<file path="config.mk">
export PLATFORM = asap7
export DESIGN_NAME = bank_queue_ctrl
export DESIGN_NICKNAME = d
export VERILOG_FILES = /design/src/rtl/bank_queue_ctrl.sv
export SDC_FILE = /design/constraint.sdc
export NUM_CORES = 1
export LEC_CHECK = 0
export ABC_AREA = 1
export ABC_CLOCK_PERIOD_IN_PS = 160
export BUFFER_PORTS_ARGS = -buffer_cell BUFx4_ASAP7_75t_R
export CAP_MARGIN = 20
export CORE_MARGIN = 1
export CORE_UTILIZATION = 30
export CORNER = BC
export DETAILED_ROUTE_END_ITERATION = 6
export PLACE_DENSITY = 0.58
export SYNTH_ARGS = -nofsm -noshare
export SYNTH_HDL_FRONTEND = slang
export SYNTH_SLANG_ARGS = --single-unit
</file>
<file path="constraint.sdc">
# times in ps, capacitances in fF
create_clock -name clk -period 160 [get_ports clk]
set_input_delay 24 -clock clk [delete_from_list [all_inputs] [get_ports clk]]
set_output_delay 24 -clock clk [all_outputs]
set_load 0.5 [all_outputs]
</file>
<file path="src/rtl/bank_queue_ctrl.sv">
// Bank wait-time ROM sequencer: counts customers from door sensors, holds the teller count,
// and publishes the ROM wait time once the address has been stable for a full settle cycle.
module bank_queue_ctrl #(
  parameter int SYNC_STAGES = 2,
  parameter int MAX_PEOPLE  = 7,
  parameter int TELLER_RST  = 1
) (
  input  logic       clk,
  input  logic       rst_n,
  input  logic       enter_i,
  input  logic       exit_i,
  input  logic       teller_we,
  input  logic [1:0] teller_num,
  input  logic [7:0] rom_wtime,
  output logic [2:0] rom_pcount,
  output logic [1:0] rom_tcount,
  output logic [7:0] wtime,
  output logic       wtime_vld,
  output logic       busy,
  output logic       full,
  output logic       empty,
  output logic       closed,
  output logic       overflow,
  output logic       underflow
);

  localparam logic [2:0] MAX_P   = 3'(MAX_PEOPLE);
  localparam logic [1:0] TEL_RST = 2'(TELLER_RST);

  typedef enum logic [1:0] {IDLE, SETTLE, CAPTURE} state_t;

  logic [SYNC_STAGES-1:0] ent_sync_q, ent_sync_d;
  logic [SYNC_STAGES-1:0] ext_sync_q, ext_sync_d;
  logic                   ent_prev_q, ent_prev_d;
  logic                   ext_prev_q, ext_prev_d;
  logic                   enter_e, exit_e;

  logic [2:0] pcount_q, pcount_d;
  logic [1:0] tcount_q, tcount_d;
  logic       ovf_q, ovf_d;
  logic       unf_q, unf_d;
  logic [7:0] wtime_q, wtime_d;
  logic       vld_q, vld_d;
  logic       evt;
  logic       capture;

  state_t state_q, state_d;

  // Sensor synchronisers and rising-edge detect
  always_comb begin
    ent_sync_d = {ent_sync_q[SYNC_STAGES-2:0], enter_i};
    ext_sync_d = {ext_sync_q[SYNC_STAGES-2:0], exit_i};
    ent_prev_d = ent_sync_q[SYNC_STAGES-1];
    ext_prev_d = ext_sync_q[SYNC_STAGES-1];
    enter_e    = ent_sync_q[SYNC_STAGES-1] & ~ent_prev_q;
    exit_e     = ext_sync_q[SYNC_STAGES-1] & ~ext_prev_q;
  end

  // Address update; simultaneous enter and exit cancel without flags
  always_comb begin
    pcount_d = pcount_q;
    ovf_d    = 1'b0;
    unf_d    = 1'b0;
    if (enter_e && !exit_e) begin
      if (pcount_q == MAX_P) ovf_d    = 1'b1;
      else                   pcount_d = pcount_q + 3'd1;
    end else if (exit_e && !enter_e) begin
      if (pcount_q == 3'd0)  unf_d    = 1'b1;
      else                   pcount_d = pcount_q - 3'd1;
    end
    tcount_d = teller_we ? teller_num : tcount_q;
    evt      = (pcount_d != pcount_q) || (tcount_d != tcount_q);
  end

  always_ff @(posedge clk or negedge rst_n) begin
    if (!rst_n) state_q <= IDLE;
    else        state_q <= state_d;
  end

  always_comb begin
    state_d = state_q;
    case (state_q)
      IDLE:    if (evt) state_d = SETTLE;
      SETTLE:  state_d = evt ? SETTLE : CAPTURE;
      CAPTURE: state_d = evt ? SETTLE : IDLE;
      default: state_d = IDLE;
    endcase
  end

  // A change arriving in CAPTURE suppresses the capture so stale data is never published
  always_comb begin
    capture = (state_q == CAPTURE) && !evt;
    wtime_d = capture ? rom_wtime : wtime_q;
    vld_d   = capture;
  end

  always_ff @(posedge clk or negedge rst_n) begin
    if (!rst_n) begin
      ent_sync_q <= '0;
      ext_sync_q <= '0;
      ent_prev_q <= 1'b0;
      ext_prev_q <= 1'b0;
      pcount_q   <= 3'd0;
      tcount_q   <= TEL_RST;
      ovf_q      <= 1'b0;
      unf_q      <= 1'b0;
      wtime_q    <= 8'd0;
      vld_q      <= 1'b0;
    end else begin
      ent_sync_q <= ent_sync_d;
      ext_sync_q <= ext_sync_d;
      ent_prev_q <= ent_prev_d;
      ext_prev_q <= ext_prev_d;
      pcount_q   <= pcount_d;
      tcount_q   <= tcount_d;
      ovf_q      <= ovf_d;
      unf_q      <= unf_d;
      wtime_q    <= wtime_d;
      vld_q      <= vld_d;
    end
  end

  assign rom_pcount = pcount_q;
  assign rom_tcount = tcount_q;
  assign wtime      = wtime_q;
  assign wtime_vld  = vld_q;
  assign overflow   = ovf_q;
  assign underflow  = unf_q;
  assign busy       = (state_q != IDLE);
  assign full       = (pcount_q == MAX_P);
  assign empty      = (pcount_q == 3'd0);
  assign closed     = (tcount_q == 2'd0);

endmodule

</file>
<file path="asap7_excerpts/config.mk">
# Excerpt of asap7/config.mk
# A value set with ?= is a default, which the design's own settings replace.
export DONT_USE_CELLS          = *x1p*_ASAP7* *xp*_ASAP7*
export DONT_USE_CELLS          += SDF* ICG*
export PLACE_DENSITY ?= 0.60
export MIN_ROUTING_LAYER       ?= M2
export MIN_CLK_ROUTING_LAYER   ?= M4
export MAX_ROUTING_LAYER       ?= M7
</file>
<file path="asap7_excerpts/tech.lef">
# Excerpt of asap7/lef/asap7_tech_1x_201209.lef
LAYER M1
  TYPE ROUTING ;
  DIRECTION VERTICAL ;
  PITCH 0.036 ;
  WIDTH 0.018 ;
END M1
LAYER M2
  TYPE ROUTING ;
  DIRECTION HORIZONTAL ;
  WIDTH 0.018 ;
  PITCH 0.045 0.036 ;
END M2
LAYER M3
  TYPE ROUTING ;
  DIRECTION VERTICAL ;
  PITCH 0.036 ;
  WIDTH 0.018 ;
END M3
LAYER M4
  TYPE ROUTING ;
  DIRECTION HORIZONTAL ;
  PITCH 0.048 ;
  WIDTH 0.024 ;
END M4
LAYER M5
  TYPE ROUTING ;
  DIRECTION VERTICAL ;
  PITCH 0.048 ;
  WIDTH 0.024 ;
END M5
LAYER M6
  TYPE ROUTING ;
  DIRECTION HORIZONTAL ;
  PITCH 0.064 ;
  WIDTH 0.032 ;
END M6
LAYER M7
  TYPE ROUTING ;
  DIRECTION VERTICAL ;
  PITCH 0.064 ;
  WIDTH 0.032 ;
  TYPE ROUTING ;
  DIRECTION VERTICAL ;
END M7
# Excerpt of asap7/lef/asap7sc7p5t_28_R_1x_220121a.lef
SITE asap7sc7p5t
  CLASS CORE ;
  SIZE 0.054 BY 0.270 ;
END asap7sc7p5t
</file>
<file path="asap7_excerpts/setRC.tcl">
# Excerpt of asap7/setRC.tcl
# Resistance in kohm and capacitance in fF, per um of wire. Final timing uses extracted values instead.
set_layer_rc -layer M2 -resistance 4.62311E-02 -capacitance 1.84542E-01
set_layer_rc -layer M3 -resistance 3.63251E-02 -capacitance 1.53955E-01
set_layer_rc -layer M4 -resistance 2.03083E-02 -capacitance 1.89434E-01
set_layer_rc -layer M5 -resistance 1.93005E-02 -capacitance 1.71593E-01
set_layer_rc -layer M6 -resistance 1.18619E-02 -capacitance 1.76146E-01
set_layer_rc -layer M7 -resistance 1.25311E-02 -capacitance 1.47030E-01
set_wire_rc -signal -resistance 3.23151E-02 -capacitance 1.73323E-01
set_wire_rc -clock -resistance 5.13971E-02 -capacitance 1.44549E-01
</file>
<file path="asap7_excerpts/cells.lib">
/* An excerpt, not the whole library; the values are those that the flow read. It holds, for a
   selection of cell families, the type with the most instances after synthesis of the first run.
   Some cells of the worst setup path after layout of the first run are included. Delay tables are
   given for some arcs of that path. The other tables are samples, cut to their first index points.
   All files have the units and conditions of the first. Everything else is left out. */
/* asap7/lib/NLDM/asap7sc7p5t_INVBUF_RVT_FF_nldm_220122.lib.gz */
library (asap7sc7p5t_INVBUF_RVT_FF_nldm_211120) {
  delay_model : table_lookup;
  capacitive_load_unit (1,ff);
  leakage_power_unit : "1pW";
  time_unit : "1ps";
  voltage_unit : "1V";
  nom_temperature : 0;
  nom_voltage : 0.77;
  operating_conditions (PVT_0P77V_0C) {
    process : 1;
    temperature : 0;
    voltage : 0.77;
  }
  lu_table_template (delay_template_7x7_x1) {
    variable_1 : input_net_transition;
    variable_2 : total_output_net_capacitance;
  }
  cell (INVx1_ASAP7_75t_R) {
    area : 0.04374;
    leakage_power () {
      value : 32.6162;
    }
    pin (Y) {
      direction : output;
      function : "!A";
    }
    pin (A) {
      direction : input;
      capacitance : 0.683716;
      rise_capacitance : 0.683678;
      fall_capacitance : 0.683716;
    }
  }
  cell (INVx5_ASAP7_75t_R) {
    area : 0.10206;
    pin (Y) {
      direction : output;
      function : "!A";
      timing () {
        related_pin : "A";
        timing_sense : negative_unate;
        timing_type : combinational;
        cell_fall (delay_template_7x7_x1) {
          index_1 ("5, 10, 20, 40, 80, 160, 320");
          index_2 ("2.88, 5.76, 11.52, 23.04, 46.08, 92.16, 184.32");
          values ( \
            "4.2963, 5.71274, 8.4638, 13.9009, 24.7266, 46.3062, 89.5788", \
            "5.29277, 7.09776, 9.98421, 15.3838, 26.2442, 47.8153, 91.0923", \
            "6.59726, 9.01964, 12.7441, 18.609, 29.4191, 51.0346, 94.1429", \
            "8.20061, 11.4463, 16.4159, 24.1455, 35.9509, 57.5018, 100.536", \
            "10.0308, 14.3484, 21.0467, 31.2758, 46.7958, 70.3923, 113.808", \
            "11.8806, 17.6703, 26.6137, 40.3296, 61.1463, 92.1672, 139.782", \
            "12.97, 20.6171, 32.727, 51.0755, 79, 120.344, 182.372" \
          );
        }
      }
    }
    pin (A) {
      direction : input;
      capacitance : 3.22842;
      rise_capacitance : 3.22842;
      fall_capacitance : 3.22213;
    }
  }
}
/* asap7/lib/NLDM/asap7sc7p5t_OA_RVT_FF_nldm_211120.lib.gz */
library (asap7sc7p5t_OA_RVT_FF_nldm_211120) {
  lu_table_template (delay_template_7x7_x1) {
    variable_1 : input_net_transition;
    variable_2 : total_output_net_capacitance;
  }
  cell (OAI21x1_ASAP7_75t_R) {
    area : 0.11664;
    leakage_power () {
      value : 91.5746;
    }
    pin (Y) {
      direction : output;
      function : "(!A1 * !A2) + (!B)";
      timing () {
        related_pin : "A1";
        timing_sense : negative_unate;
        timing_type : combinational;
        cell_fall (delay_template_7x7_x1) {
          index_1 ("5, 10, 20, 40, 80, 160, 320");
          index_2 ("0.72, 1.44, 2.88, 5.76, 11.52, 23.04, 46.08");
          values ( \
            "5.76011, 7.29546, 10.2493, 16.0363, 27.5401, 50.4655, 96.3125", \
            "6.50992, 8.20331, 11.2231, 17.0461, 28.5725, 51.5101, 97.3531", \
            "7.56468, 9.48916, 12.9308, 18.9553, 30.5535, 53.5439, 99.3023", \
            "8.97011, 11.4134, 15.4485, 22.4005, 34.5899, 57.5673, 103.347", \
            "10.5055, 13.7112, 18.9404, 27.3377, 41.3182, 65.6091, 111.536", \
            "11.6569, 15.9235, 22.8045, 33.9155, 51.1717, 79.2584, 127.177", \
            "11.543, 17.2271, 26.591, 41.3114, 63.7565, 98.2684, 155.139" \
          );
        }
      }
    }
    pin (A1) {
      direction : input;
      capacitance : 1.23921;
      rise_capacitance : 1.23921;
      fall_capacitance : 1.22492;
    }
    pin (A2) {
      direction : input;
      capacitance : 1.07892;
      rise_capacitance : 1.07761;
      fall_capacitance : 1.07892;
    }
    pin (B) {
      direction : input;
      capacitance : 1.37889;
      rise_capacitance : 1.37827;
      fall_capacitance : 1.37889;
    }
  }
}
/* asap7/lib/NLDM/asap7sc7p5t_SIMPLE_RVT_FF_nldm_211120.lib.gz */
library (asap7sc7p5t_SIMPLE_RVT_FF_nldm_250407) {
  cell (NAND2x2_ASAP7_75t_R) {
    area : 0.1458;
    cell_leakage_power : 146.047;
    leakage_power () {
      value : 146.047;
    }
    pin (Y) {
      direction : output;
      function : "(!A) + (!B)";
    }
    pin (A) {
      direction : input;
      capacitance : 2.09909;
      rise_capacitance : 2.09909;
      fall_capacitance : 2.03619;
    }
    pin (B) {
      direction : input;
      capacitance : 2.22176;
      rise_capacitance : 2.21795;
      fall_capacitance : 2.22176;
    }
  }
  cell (NOR2x2_ASAP7_75t_R) {
    area : 0.1458;
    cell_leakage_power : 91.7483;
    leakage_power () {
      value : 91.7483;
    }
    pin (Y) {
      direction : output;
      function : "(!A * !B)";
    }
    pin (A) {
      direction : input;
      capacitance : 2.10831;
      rise_capacitance : 2.03878;
      fall_capacitance : 2.10831;
    }
    pin (B) {
      direction : input;
      capacitance : 2.22658;
      rise_capacitance : 2.22658;
      fall_capacitance : 2.22236;
    }
  }
}
/* asap7/lib/NLDM/asap7sc7p5t_SEQ_RVT_FF_nldm_220123.lib */
library (asap7sc7p5t_SEQ_RVT_FF_nldm_220123) {
  power_lut_template (passive_power_template_7x1) {
    variable_1 : input_transition_time;
  }
  cell (DFFASRHQNx1_ASAP7_75t_R) {
    area : 0.37908;
    leakage_power () {
      value : 190.671;
    }
    pin (QN) {
      direction : output;
      function : "IQN";
    }
    pin (CLK) {
      direction : input;
      capacitance : 0.503152;
      rise_capacitance : 0.503152;
      fall_capacitance : 0.502958;
      internal_power () {
        when : "(!D * !RESETN * !SETN * !QN)";
        rise_power (passive_power_template_7x1) {
          index_1 ("5, 10, 20");
          values ( \
            "0.3345, 0.32966, 0.324972" \
          );
        }
      }
    }
    pin (D) {
      direction : input;
      capacitance : 0.623429;
      rise_capacitance : 0.623429;
      fall_capacitance : 0.620511;
    }
    pin (RESETN) {
      direction : input;
      capacitance : 0.802909;
      rise_capacitance : 0.802909;
      fall_capacitance : 0.800303;
    }
    pin (SETN) {
      direction : input;
      capacitance : 1.16446;
      rise_capacitance : 1.16211;
      fall_capacitance : 1.16446;
    }
    ff (IQN,IQNN) {
      clear : "!SETN";
      clocked_on : "CLK";
      next_state : "!D";
      preset : "!RESETN";
    }
  }
}
</file>
; ---- After elaboration in Yosys (flattened, before gate mapping)
; Index checks and enable logic that the tools add are counted.
[word_totals]
register_bits = 24
in_bits = 15
out_inout_bits = 20
wordCells = 48
[classes]
n_addsub = 2
eq_ne = 6
muxes = 14
bitwise = 4
reduce_logical = 11
[op_table]
columns = cell, n
row1 = 3-bit two-way mux, 4
row2 = 1-bit two-way mux, 6
row3 = 2-bit two-way mux, 3
row4 = 2-bit one-hot mux with 3 select lines, 1
row5 = 2-bit zero test, 2
row6 = "3-bit by 1-bit adder with 3-bit output, second input constant", 1
row7 = "3-bit equality test, second input constant", 1
row8 = 1-bit logical AND, 3
row9 = 1-bit zero test, 3
row10 = 3-bit zero test, 1
row11 = 3-bit inequality test, 1
row12 = "3-bit by 1-bit subtractor with 3-bit output, second input constant", 1
row13 = 1-bit AND, 2
row14 = "2-bit by 1-bit equality test with 1-bit output, second input constant", 1
row15 = "2-bit equality test, second input constant", 1
row16 = 2-bit inequality test, 1
row17 = "2-bit inequality test, second input constant", 1
row18 = 1-bit NOT, 2
row19 = 2-bit nonzero test, 1
row20 = 1-bit logical OR, 1

; ---- Depth between registers and ports, before layout
; Gate-level depths: netlist of the first run.
[logic_depth]
word_depth = 10
ltp_mapped = 8
ltp_nobuf = 8

; ---- Worst setup path after synthesis of the first run
; No wires, ideal clock.
[synth_timing]
path_kind = flip-flop to flip-flop
startpoint = reg pcount_q[0], in the netlist rom_pcount[0]
endpoint = reg wtime_q[0], in the netlist wtime[0]
setup_time_ps = 15.0
t_arrival_ps = 160.4
slack_ps = -15.4
stages_incl_launch_ff = 9
period_less_slack_ps = 175.4
cell_sequence = DFFASRHQNx1 -> NOR2x2 -> NAND2x2 -> INVx5 -> NOR2x2 -> NOR2x2 -> NAND2x2 -> OAI21x1 -> NAND2x2
[synth_via]
word_cells_on_any_way = 12
classes_between = add/sub: 2 / eq/ne: 2 / mux: 4 / reduce/logical: 4
[synth_lines]
columns = element, line
row1 = from (decl), 38  ; logic [2:0] pcount_q, pcount_d;
row2 = from (signal assigned), 114  ; pcount_q <= pcount_d;
row3 = 3-bit equality test, --
row4 = named net full, 20  ; output logic full,
row5 = 3-bit two-way mux, 65  ; if (pcount_q == MAX_P) ovf_d = 1'b1;
row6 = 3-bit two-way mux, 64  ; if (enter_e && !exit_e) begin
row7 = 3-bit inequality test, 72  ; evt = (pcount_d != pcount_q) || (tcount_d != tcount_q);
row8 = 1-bit logical OR, 72
row9 = 1-bit zero test, 92  ; capture = (state_q == CAPTURE) && !evt;
row10 = 1-bit logical AND, 92
row11 = to (signal assigned), 118  ; wtime_q <= wtime_d;
row12 = to (decl), 42  ; logic [7:0] wtime_q, wtime_d;
; The timed path passes the listed nets, and every way through them passes these cells.
; A chain may end at the register's enable or synchronous reset.

; ---- Worst setup path after layout of the first run
[layout_timing]
startpoint = reg pcount_q[1], in the netlist rom_pcount[1]
endpoint = reg wtime_q[5], in the netlist wtime[5]
[layout_via]
elab_chain_len = 8
word_cells_on_any_way = 12
classes_between = add/sub: 2 / eq/ne: 2 / mux: 4 / reduce/logical: 4
[layout_lines]
columns = element, line
row1 = 3-bit by 1-bit subtractor with 3-bit output / 3-bit zero test (equally long branches), "69, 68"
row2 = 3-bit two-way mux, 68  ; if (pcount_q == 3'd0) unf_d = 1'b1;
row3 = 3-bit two-way mux, 67  ; end else if (exit_e && !enter_e) begin
row4 = 3-bit two-way mux, 64
row5 = 3-bit inequality test *, 72
row6 = 1-bit logical OR *, 72
row7 = 1-bit zero test *, 92
row8 = 1-bit logical AND *, 92
; Mark *: on every way between the ends. The rest lies on a longest branch, timed or not.

; ---- The excerpt's cells in the synthesized netlist of the first run
[synth_cells_by_type]
columns = lib_cell, n, area_um2
row1 = DFFASRHQNx1, 24, 9.098
row2 = INVx1, 19, 0.831
row3 = NAND2x2, 17, 2.479
row4 = OAI21x1, 10, 1.166
row5 = NOR2x2, 9, 1.312
row6 = INVx5, 1, 0.102
row7 = other types (13), 49, 4.811
row8 = all cells, 129, 19.800

; ---- Cell delays on the worst setup path of the routed design of the first run
; Extracted parasitics: loads include the wires, and delays are computed at the effective capacitance, not at the whole load.
[layout_launch]
path_kind = flip-flop to flip-flop
launch_clk_at_ps = 36.5
[layout_path_arcs]
columns = lib_cell, pins, edges, input_wire_delay_ps, in_slew_ps, load_cap_fF, cell_delay_ps, t_out_ps
row1 = DFFASRHQNx1, CLK to QN, rise to rise, 0.0, 32.4, 5.83, 62.7, 99.2
row2 = NOR2x2, B to Y, rise to fall, 0.3, 45.0, 3.04, 15.4, 115.0
row3 = NAND2x2, B to Y, fall to rise, 0.2, 18.0, 6.33, 17.3, 132.5
row4 = INVx5, A to Y, rise to fall, 0.5, 25.2, 3.71, 7.7, 140.7
row5 = NOR2x2, B to Y, fall to rise, 0.1, 9.6, 2.25, 8.5, 149.4
row6 = NOR2x2, B to Y, rise to fall, 0.2, 11.3, 4.44, 11.3, 160.8
row7 = NAND2x2, B to Y, fall to rise, 0.3, 17.1, 7.36, 17.9, 179.0
row8 = OAI21x1, A1 to Y, rise to fall, 1.6, 32.2, 2.25, 12.7, 193.4
row9 = NAND2x2, B to Y, fall to rise, 0.2, 18.8, 0.71, 8.5, 202.1
[layout_capture]
t_arrival_ps = 202.1
required_ps = 183.9
slack_ps = -18.2

==> flow_metrics.env, run 1 <==
export IMPL_cp_data_required_time_ps=184
export IMPL_synthAdderAreaFrac=0
export IMPL_wl_m4_um=32
export IMPL_gp_congestion=0.5139
export IMPL_slew_headroom=0.8546
export IMPL_worst_slack_ps=-18.25
export IMPL_power_clock_fraction=0.112
export IMPL_yosysWarnings=1
export IMPL_synth_compound_area_frac=0.1119
export IMPL_power_leakage_uw=0.01544
export IMPL_clkTransAtPathRegs_ps=32
export IMPL_hp_class="primary input to async pin"
export IMPL_critical_path_class="flip-flop to flip-flop"
export IMPL_placement_io_buffers=34
export IMPL_grt_pass1_vias=1296
export IMPL_synth_cells=129
export IMPL_die_y_um=10.12
export IMPL_synth_simple_area_share=0.3535
export IMPL_fillers=326
export IMPL_routedWlPerCell_um=1.221
export IMPL_place_inst=261
export IMPL_grt_max_degree=25
export IMPL_p_int_uw=557.6
export IMPL_clk_latency_ps=37
export IMPL_start_util=0.3143
export IMPL_worstPathMaxFanout=5
export IMPL_clockBufferDepth=2
export IMPL_place_area_um2=27.51
export IMPL_grt_usage=0.04346
export IMPL_synth_xor_area_frac=0
export IMPL_fin_setup_tns_ps=-187.4
export IMPL_violations="negative setup slack"
export IMPL_ios=35
export IMPL_ir_drop_mv=5.666
export IMPL_avgSynthCellArea_um2=0.1535
export IMPL_synth_seq_cells=24
export IMPL_switching_share=0.3928
export IMPL_status="finished with violations"
export IMPL_routed_wl_um=337
export IMPL_p_sw_uw=360.7
export IMPL_syn_cell_area_um2=19.80
export IMPL_final_layout_size_suffix_gt1_frac=0.4817
export IMPL_ant_nets=0
export IMPL_firstDrtPassIters=2
export IMPL_drt_iter0_drc=16
export IMPL_cts_made_buffers=3
export IMPL_rsz0062_at_grt="true"
export IMPL_core_area_um2=63.00
export IMPL_max_freq_mhz=5610
export IMPL_cp_start_kind="flip-flop"
export IMPL_yosysUniqueCellTypes=19
export IMPL_grt_pass1_wl_um=563
export IMPL_wl_m3_um=156
export IMPL_drc=0
export IMPL_cts_tree="done"
export IMPL_n_antenna_cell=0
export IMPL_drv_cap=0
export IMPL_worstSetupEndpointType="flip-flop"
export IMPL_dieArea_um2=102.5
export IMPL_hpwl_um=265.6
export IMPL_vias=1326
export IMPL_h_tree_depth=1
export IMPL_period_minus_slack_ps=178.2
export IMPL_cts_sinks=24
export IMPL_final_area_um2=28.99
export IMPL_finalSetupViolations=13
export IMPL_pre_cts_ws_ps=-18.50
export IMPL_fin_nets=234
export IMPL_synth_comb_area_leader="simple AND/OR/NAND/NOR gates"
export IMPL_wl_m2_um=133
export IMPL_fin_skew_ps=3.605
export IMPL_area_growth_pct=46.39
export IMPL_drv_slew=0
export IMPL_seq_area_frac_synth=0.4595
export IMPL_power_density_nw_per_um2=31680
export IMPL_die_w_um=10.12
export IMPL_grt_overflow=0
export IMPL_arrival_ps=202
export IMPL_worst_pin_slew_ps=46.54
export IMPL_root_buffer="BUFx2"
export IMPL_p_comb_frac=0.553
export IMPL_vias_per_cell=4.804
export IMPL_instances_no_fill=276
export IMPL_std_cell_rows=29
export IMPL_seqPwrFrac=0.335
export IMPL_finalCritPeriodShare=1.114
export IMPL_hold_violations=0
==> synthesized netlist by cell type, drive strengths merged <==
library cell / number / area share
NAND2: 28 / 0.17
INV: 27 / 0.073
DFFASRHQN: 24 / 0.46
NOR2: 16 / 0.097
OAI21: 10 / 0.059
AO21: 8 / 0.035
NAND3: 8 / 0.065
AND2: 2 / 0.0088
AND3: 2 / 0.0088
OA21: 2 / 0.010
AOI22: 1 / 0.0074
TIEHI: 1 / 0.0022
==> layout by cell type, fill, tap and decap left out, drive strengths merged <==
cell and n:
BUF 63, NAND2 29, INV 28, DFFASRHQN 24
TIEHI 24, NOR2 17, OAI21 10, AO21 8
NAND3 8, AND2 2, OA21 2, AND3 2
AOI22 1
==> final cells by class <==
cell class | instances | area [um^2] | share of cell area
tie cells | 24 | 1.050 | 0.03622
inverters | 27 | 1.443 | 0.04980
well taps | 58 | 1.691 | 0.05835
clock inverters | 1 | 0.07290 | 0.002515
clock buffers | 3 | 0.2187 | 0.007545
multi-input cells | 79 | 9.564 | 0.3300
flip-flops and latches | 24 | 9.098 | 0.3139
repair buffers | 60 | 5.847 | 0.2017
==> critical path: stages, from the launching register on <==
cell and delay (ps):
DFFASRHQNx1 63, NOR2x2 15, NAND2x2 17, INVx5 8, NOR2x2 8, NOR2x2 11, NAND2x2 18, OAI21x1 13
NAND2x2 9
==> layer usage <==
layer / part of all wire / GRT usage / vias to the layer above
M7: 0 / 0 / -
M6: 0 / 0 / 0
M5: 0.042 / 0.01902 / 0
M4: 0.095 / 0.01987 / 18
M3: 0.46 / 0.08121 / 53
M2: 0.39 / 0.09369 / 709
M1: - / - / 546
==> logic make-up (layout without fill, tap and decap cells) <==
family                 Yosys count  after routing
AOI/OAI and AO/OA               21             21
DFF                             24             24
other                            1             24
and+or+nand+nor                 56             58
buffers and inverters           27             91
==> flip-flops by register name, indices dropped and copies added (netlist names), 2 cells and up <==
| signal | count |
|---|---|
| rom_pcount | 3 |
| rom_tcount | 2 |
| state_q | 2 |
| ent_sync_q | 2 |
| wtime | 8 |
| ext_sync_q | 2 |
==> power by group through the flow <==
stage          Combinational [uW]  Clock [uW]  Sequential [uW]
2_1_floorplan                 285           0              319
4_1_cts                       506         107              310
3_5_place_dp                  487           0              314
6_report                      508         103              307
3_3_place_gp                  487           0              314
5_1_grt                       534         110              311
==> through the flow <==
stage | total power (uW) | utilization | hold slack (ps)
2_1_floorplan | 604.2 | - | -1.792
3_3_place_gp | 800.5 | 0.4367 | 30.24
6_report | 918.4 | 0.4601 | 1.396
5_1_grt | 954.8 | 0.4601 | 0.6388
3_5_place_dp | 801.9 | 0.4367 | 30.29
4_1_cts | 923.2 | 0.4571 | 0.5755
==> worst paths after layout <==
check | slack, ps | startpoint | depth (start not counted) | end
worst max-delay path | -18 | rom_pcount[1] | 8 | wtime[5]
worst min-delay path | 1 | rst_n | 2 | overflow
worst max register to register | -18 | rom_pcount[1] | 8 | wtime[5]
worst min register to register | 32 | ext_sync_q[0] | 1 | ext_sync_q[1]
max in group asynchronous | 133 | rst_n | 2 | rom_tcount[0]
min in group clk | 4 | teller_num[1] | 2 | rom_tcount[1]
==> repair_timing <==
item	CTS	global route
setup buffers	2	3
resized for setup	8	1
gates cloned	2	0
endpoints found under the hold margin	26	0
hold buffers	5	0
setup endpoints to repair	15	17
pin swaps	18	8
No activity file was read; power rests on OpenSTA's default activity.
==> run 2, diff against run 1 <==
--- a/config.mk
+++ b/config.mk
@@ -9,7 +9,7 @@
 export ABC_CLOCK_PERIOD_IN_PS = 160
 export BUFFER_PORTS_ARGS = -buffer_cell BUFx4_ASAP7_75t_R
 export CAP_MARGIN = 20
-export CORE_MARGIN = 1
+export CORE_MARGIN = 2
 export CORE_UTILIZATION = 30
 export CORNER = BC
 export DETAILED_ROUTE_END_ITERATION = 6
==> flow_metrics.env, run 2 (synthesis results as in run 1) <==
export IMPL_instances_no_fill=278
export IMPL_cp_data_required_time_ps=136
export IMPL_grt_overflow=0
export IMPL_drv_slew=0
export IMPL_final_common_cell="BUFx4"
export IMPL_vias_per_cell=4.730
export IMPL_slew_headroom=0.8566
export IMPL_die_w_um=12.12
export IMPL_total_power_uw=933.9
export IMPL_routedWlPerCell_um=1.320
export IMPL_area_growth_pct=48.08
export IMPL_p_sw_uw=354.5
export IMPL_hold_violations=0
export IMPL_power_clock_fraction=0.099
export IMPL_power_density_nw_per_um2=31850
export IMPL_worst_slack_ps=-20.89
export IMPL_slowest_delay_ps=46
export IMPL_cp_slowest_cell="DFFASRHQNx1"
export IMPL_max_freq_mhz=5528
export IMPL_cp_start_kind="flip-flop"
export IMPL_clockBufferDepth=2
export IMPL_die_y_um=12.12
export IMPL_p_int_uw=579.3
export IMPL_wl_m3_um=160
export IMPL_switching_share=0.3796
export IMPL_drv_cap=0
export IMPL_final_layout_size_suffix_gt1_frac=0.4909
export IMPL_rsz0062_at_grt="true"
export IMPL_worst_pin_slew_ps=45.88
export IMPL_multi_input_area_um2=9.623
export IMPL_status="finished with violations"
export IMPL_grt_pass1_wl_um=629
export IMPL_power_leakage_uw=0.01591
export IMPL_finalCritPeriodShare=1.131
export IMPL_h_tree_depth=1
export IMPL_hp_class="primary input to flip-flop"
export IMPL_routed_wl_um=367
export IMPL_place_inst=261
export IMPL_n_antenna_cell=0
export IMPL_largest_reg_flops=8
export IMPL_final_cell_mix="BUFx4 (31), DFFASRHQNx1 (24), TIEHIx1 (24)"
export IMPL_critical_path_class="flip-flop to output pin"
export IMPL_place_area_um2=27.51
export IMPL_core_area_um2=63.00
export IMPL_gp_congestion=0.5338
export IMPL_grt_max_degree=25
export IMPL_fin_nets=237
export IMPL_seqPwrFrac=0.325
export IMPL_grt_pass1_vias=1343
export IMPL_final_area_um2=29.32
export IMPL_violations="negative setup slack"
export IMPL_fillers=364
export IMPL_std_cell_rows=29
export IMPL_start_util=0.3143
export IMPL_worstSetupEndpointType="output pin"
export IMPL_worstPathMaxFanout=5
export IMPL_cts_sinks=24
export IMPL_clkTransAtPathRegs_ps=30
export IMPL_drc=0
export IMPL_fin_skew_ps=4.196
export IMPL_seqCellArea_um2=9.098
export IMPL_firstDrtPassIters=2
export IMPL_ios=35
export IMPL_period_minus_slack_ps=180.9
export IMPL_wl_m4_um=39
export IMPL_drt_iter0_drc=22
export IMPL_clk_latency_ps=36
export IMPL_ant_nets=0
export IMPL_grt_usage=0.03274
export IMPL_ir_drop_mv=6.515
export IMPL_dieArea_um2=147.0
export IMPL_finalSetupViolations=14
export IMPL_arrival_ps=157
export IMPL_vias=1315
export IMPL_cts_made_buffers=3
export IMPL_crit_top_cell="BUFx6f"
export IMPL_p_comb_frac=0.576
export IMPL_wl_m2_um=151
export IMPL_cts_tree="done"
export IMPL_placement_io_buffers=34
export IMPL_root_buffer="BUFx2"
export IMPL_path_cells="BUFx6f, NOR2x2, NAND2x2, INVx5, BUFx6f, BUFx6f"
export IMPL_hpwl_um=294
export IMPL_fin_hold_ws_ps=1.161
-- run 2: changes by cell type in the layout (fill, tap and decap cells not counted), sizes merged --
cell / previous run / this run
INV: 28 / 27
BUF: 63 / 66
-- run 2: final timing paths --
path                                     from       endpoint  slack [ps]  depth (start not counted)
worst min register to register  ext_sync_q[0]  ext_sync_q[1]          31                          1
worst min-delay path                  enter_i  ent_sync_q[0]           1                          2
max in group asynchronous               rst_n  rom_tcount[0]         133                          2
worst max register to register  rom_pcount[0]       wtime[4]         -19                          9
worst max-delay path            rom_pcount[0]           full         -21                          6
min in group asynchronous               rst_n  rom_tcount[1]           2                          2
-- run 2: worst max-delay path: cells and delay by family, from the launching register on --
| family | cells | cell delay (ps) |
|---|---|---|
| and+or+nand+nor | 2 | 26 |
| buffers and inverters | 4 | 46 |
| DFF | 1 | 46 |
-- run 2: repair_timing --
item                       CTS  global route
pin swaps                   20             8
gates resized for setup      7             2
hold endpoints to repair    26             1
setup buffers                7             1
hold buffers                 3             1
cloned                       2             0
setup endpoints to repair   14            16
-- run 2: cell type report --
type / count / area share
Multi-Input combinational cell: 79 / 0.3282
Sequential cell: 24 / 0.3103
Timing Repair Buffer: 63 / 0.2113
Tap cell: 58 / 0.05768
Inverter: 27 / 0.04923
Tie cell: 24 / 0.03580
Clock buffer: 3 / 0.007459
-- run 2: metal layers --
metal / GRT usage / share of wire
M5: 0.01041 / 0.044
M2: 0.07235 / 0.41
M7: 0 / 0
M4: 0.01869 / 0.11
M3: 0.05928 / 0.44
M6: 0 / 0
-- run 2: power by group through the flow --
stage / Clock, uW / Combinational, uW / Sequential, uW
after floorplan: 0 / 285 / 319
after global placement: 0 / 491 / 313
after detailed placement: 0 / 492 / 313
after CTS: 94.7 / 539 / 304
after global routing: 99.2 / 569 / 306
final: 92.6 / 538 / 304
-- run 2: metrics by stage --
step	TNS [ps]	utilization	worst slack (ps)
6_report	-197.8	0.4654	-20.89
5_1_grt	-275.6	0.4654	-25.56
4_1_cts	-194.9	0.4624	-20.16
3_5_place_dp	-191.7	0.4367	-19.34
3_3_place_gp	-179.4	0.4367	-18.29
2_1_floorplan	-137.9	-	-14.64
==> run 3, diff against run 2 <==
--- a/config.mk
+++ b/config.mk
@@ -14,6 +14,7 @@
 export CORNER = BC
 export DETAILED_ROUTE_END_ITERATION = 6
 export PLACE_DENSITY = 0.58
+export RECOVER_POWER = 50
 export SYNTH_ARGS = -nofsm -noshare
 export SYNTH_HDL_FRONTEND = slang
 export SYNTH_SLANG_ARGS = --single-unit
==> flow_metrics.env, run 3 (synthesis results as in run 1) <==
export IMPL_final_common_cell="BUFx4"
export IMPL_slew_headroom=0.7535
export IMPL_fin_setup_tns_ps=-197.8
export IMPL_clkTransAtPathRegs_ps=30
export IMPL_worst_pin_slew_ps=78.87
export IMPL_wl_m2_um=151
export IMPL_hold_violations=0
export IMPL_die_w_um=12.12
export IMPL_cts_tree="done"
export IMPL_status="finished with violations"
export IMPL_fin_skew_ps=4.196
export IMPL_seqCellArea_um2=9.098
export IMPL_power_density_nw_per_um2=31870
export IMPL_violations="negative setup slack"
export IMPL_placement_io_buffers=34
export IMPL_hp_class="primary input to flip-flop"
export IMPL_rsz0062_at_grt="true"
export IMPL_grt_overflow=0
export IMPL_grt_max_degree=25
export IMPL_start_util=0.3143
export IMPL_drc=0
export IMPL_hpwl_um=294
export IMPL_finalCritPeriodShare=1.131
export IMPL_cp_start_kind="flip-flop"
export IMPL_vias_per_cell=4.730
export IMPL_fin_nets=237
export IMPL_cp_data_required_time_ps=136
export IMPL_drv_slew=0
export IMPL_critical_path_class="flip-flop to output pin"
export IMPL_drv_cap=0
export IMPL_h_tree_depth=1
export IMPL_instances_no_fill=278
export IMPL_grt_usage=0.03274
export IMPL_ir_drop_mv=6.515
export IMPL_clockBufferDepth=2
export IMPL_power_leakage_uw=0.01587
export IMPL_wl_m3_um=160
export IMPL_multi_input_area_um2=9.623
export IMPL_routed_wl_um=367
export IMPL_final_cell_mix="BUFx4 (30), DFFASRHQNx1 (24), TIEHIx1 (24)"
export IMPL_clk_latency_ps=36
export IMPL_largest_reg_flops=8
export IMPL_vias=1315
export IMPL_fillers=363
export IMPL_grt_pass1_vias=1343
export IMPL_ant_nets=0
export IMPL_root_buffer="BUFx2"
export IMPL_grt_pass1_wl_um=629
export IMPL_wl_m4_um=39
export IMPL_routedWlPerCell_um=1.320
export IMPL_die_y_um=12.12
export IMPL_dieArea_um2=147.0
export IMPL_drt_iter0_drc=22
export IMPL_finalSetupViolations=14
export IMPL_max_freq_mhz=5528
export IMPL_cts_made_buffers=3
export IMPL_area_growth_pct=47.94
export IMPL_worstPathMaxFanout=5
export IMPL_cts_sinks=24
export IMPL_n_antenna_cell=0
export IMPL_total_power_uw=933.6
export IMPL_worst_slack_ps=-20.89
export IMPL_firstDrtPassIters=2
export IMPL_arrival_ps=157
export IMPL_ios=35
export IMPL_worstSetupEndpointType="output pin"
export IMPL_final_layout_size_suffix_gt1_frac=0.4909
export IMPL_fin_hold_ws_ps=1.161
export IMPL_core_area_um2=63.00
export IMPL_gp_congestion=0.5338
export IMPL_place_inst=261
export IMPL_period_minus_slack_ps=180.9
export IMPL_std_cell_rows=29
## run 3: changes by cell type in the layout (fill, tap and decap cells not counted)
cell,change
BUFx2,+1
BUFx4,-1
## run 3: layout make-up
| class | instances | share of cell area |
|---|---|---|
| multi-input cells | 79 | 0.3285 |
| flip-flops and latches | 24 | 0.3106 |
| repair buffers | 63 | 0.2106 |
| well taps | 58 | 0.05774 |
| inverters | 27 | 0.04928 |
| tie cells | 24 | 0.03584 |
| clock buffers | 3 | 0.007466 |
## run 3: worst max-delay path, stage by stage, from the launching register on
cell and delay [ps]:
DFFASRHQNx1 46, BUFx6f 16, NOR2x2 9, NAND2x2 16, INVx5 7, BUFx6f 12, BUFx6f 10
## run 3: where the power goes
part | internal, uW | switching, uW | leakage, uW
sequential | 269 | 34.9 | 0.00270
clock | 25.8 | 66.7 | 0.000130
combinational | 285 | 253 | 0.0130
## run 3: metrics by stage
| stage | cell area [um^2] | setup slack [ps] | utilization |
|---|---|---|---|
| after floorplan | 20.81 | -14.64 | - |
| after global placement | 27.51 | -18.29 | 0.4367 |
| after detailed placement | 27.51 | -19.34 | 0.4367 |
| after CTS | 29.13 | -20.16 | 0.4624 |
| after global routing | 29.29 | -25.56 | 0.4649 |
| final | 29.29 | -20.89 | 0.4649 |
## run 3: routing by layer
metal	global-route usage	share of wire
M2	0.07235	0.41
M4	0.01869	0.11
M7	0	0
M6	0	0
M3	0.05928	0.44
M5	0.01041	0.044
## run 3: timing repair
item	CTS	global route
endpoints found under the setup margin	14	16
endpoints found under the hold margin	26	1
hold buffers	3	1
gates cloned	2	0
gates resized for setup	7	2
setup buffers	7	1
pin swaps	20	8
## run 3: worst paths after layout
path                               start             to  slack (ps)  cells after the start
max                        rom_pcount[0]           full         -21                      6
min                              enter_i  ent_sync_q[0]           1                      2
max reg2reg                rom_pcount[0]       wtime[4]         -19                      9
min reg2reg                ext_sync_q[0]  ext_sync_q[1]          31                      1
max in group asynchronous          rst_n  rom_tcount[0]         119                      2
min in group asynchronous          rst_n  rom_tcount[1]           5                      2
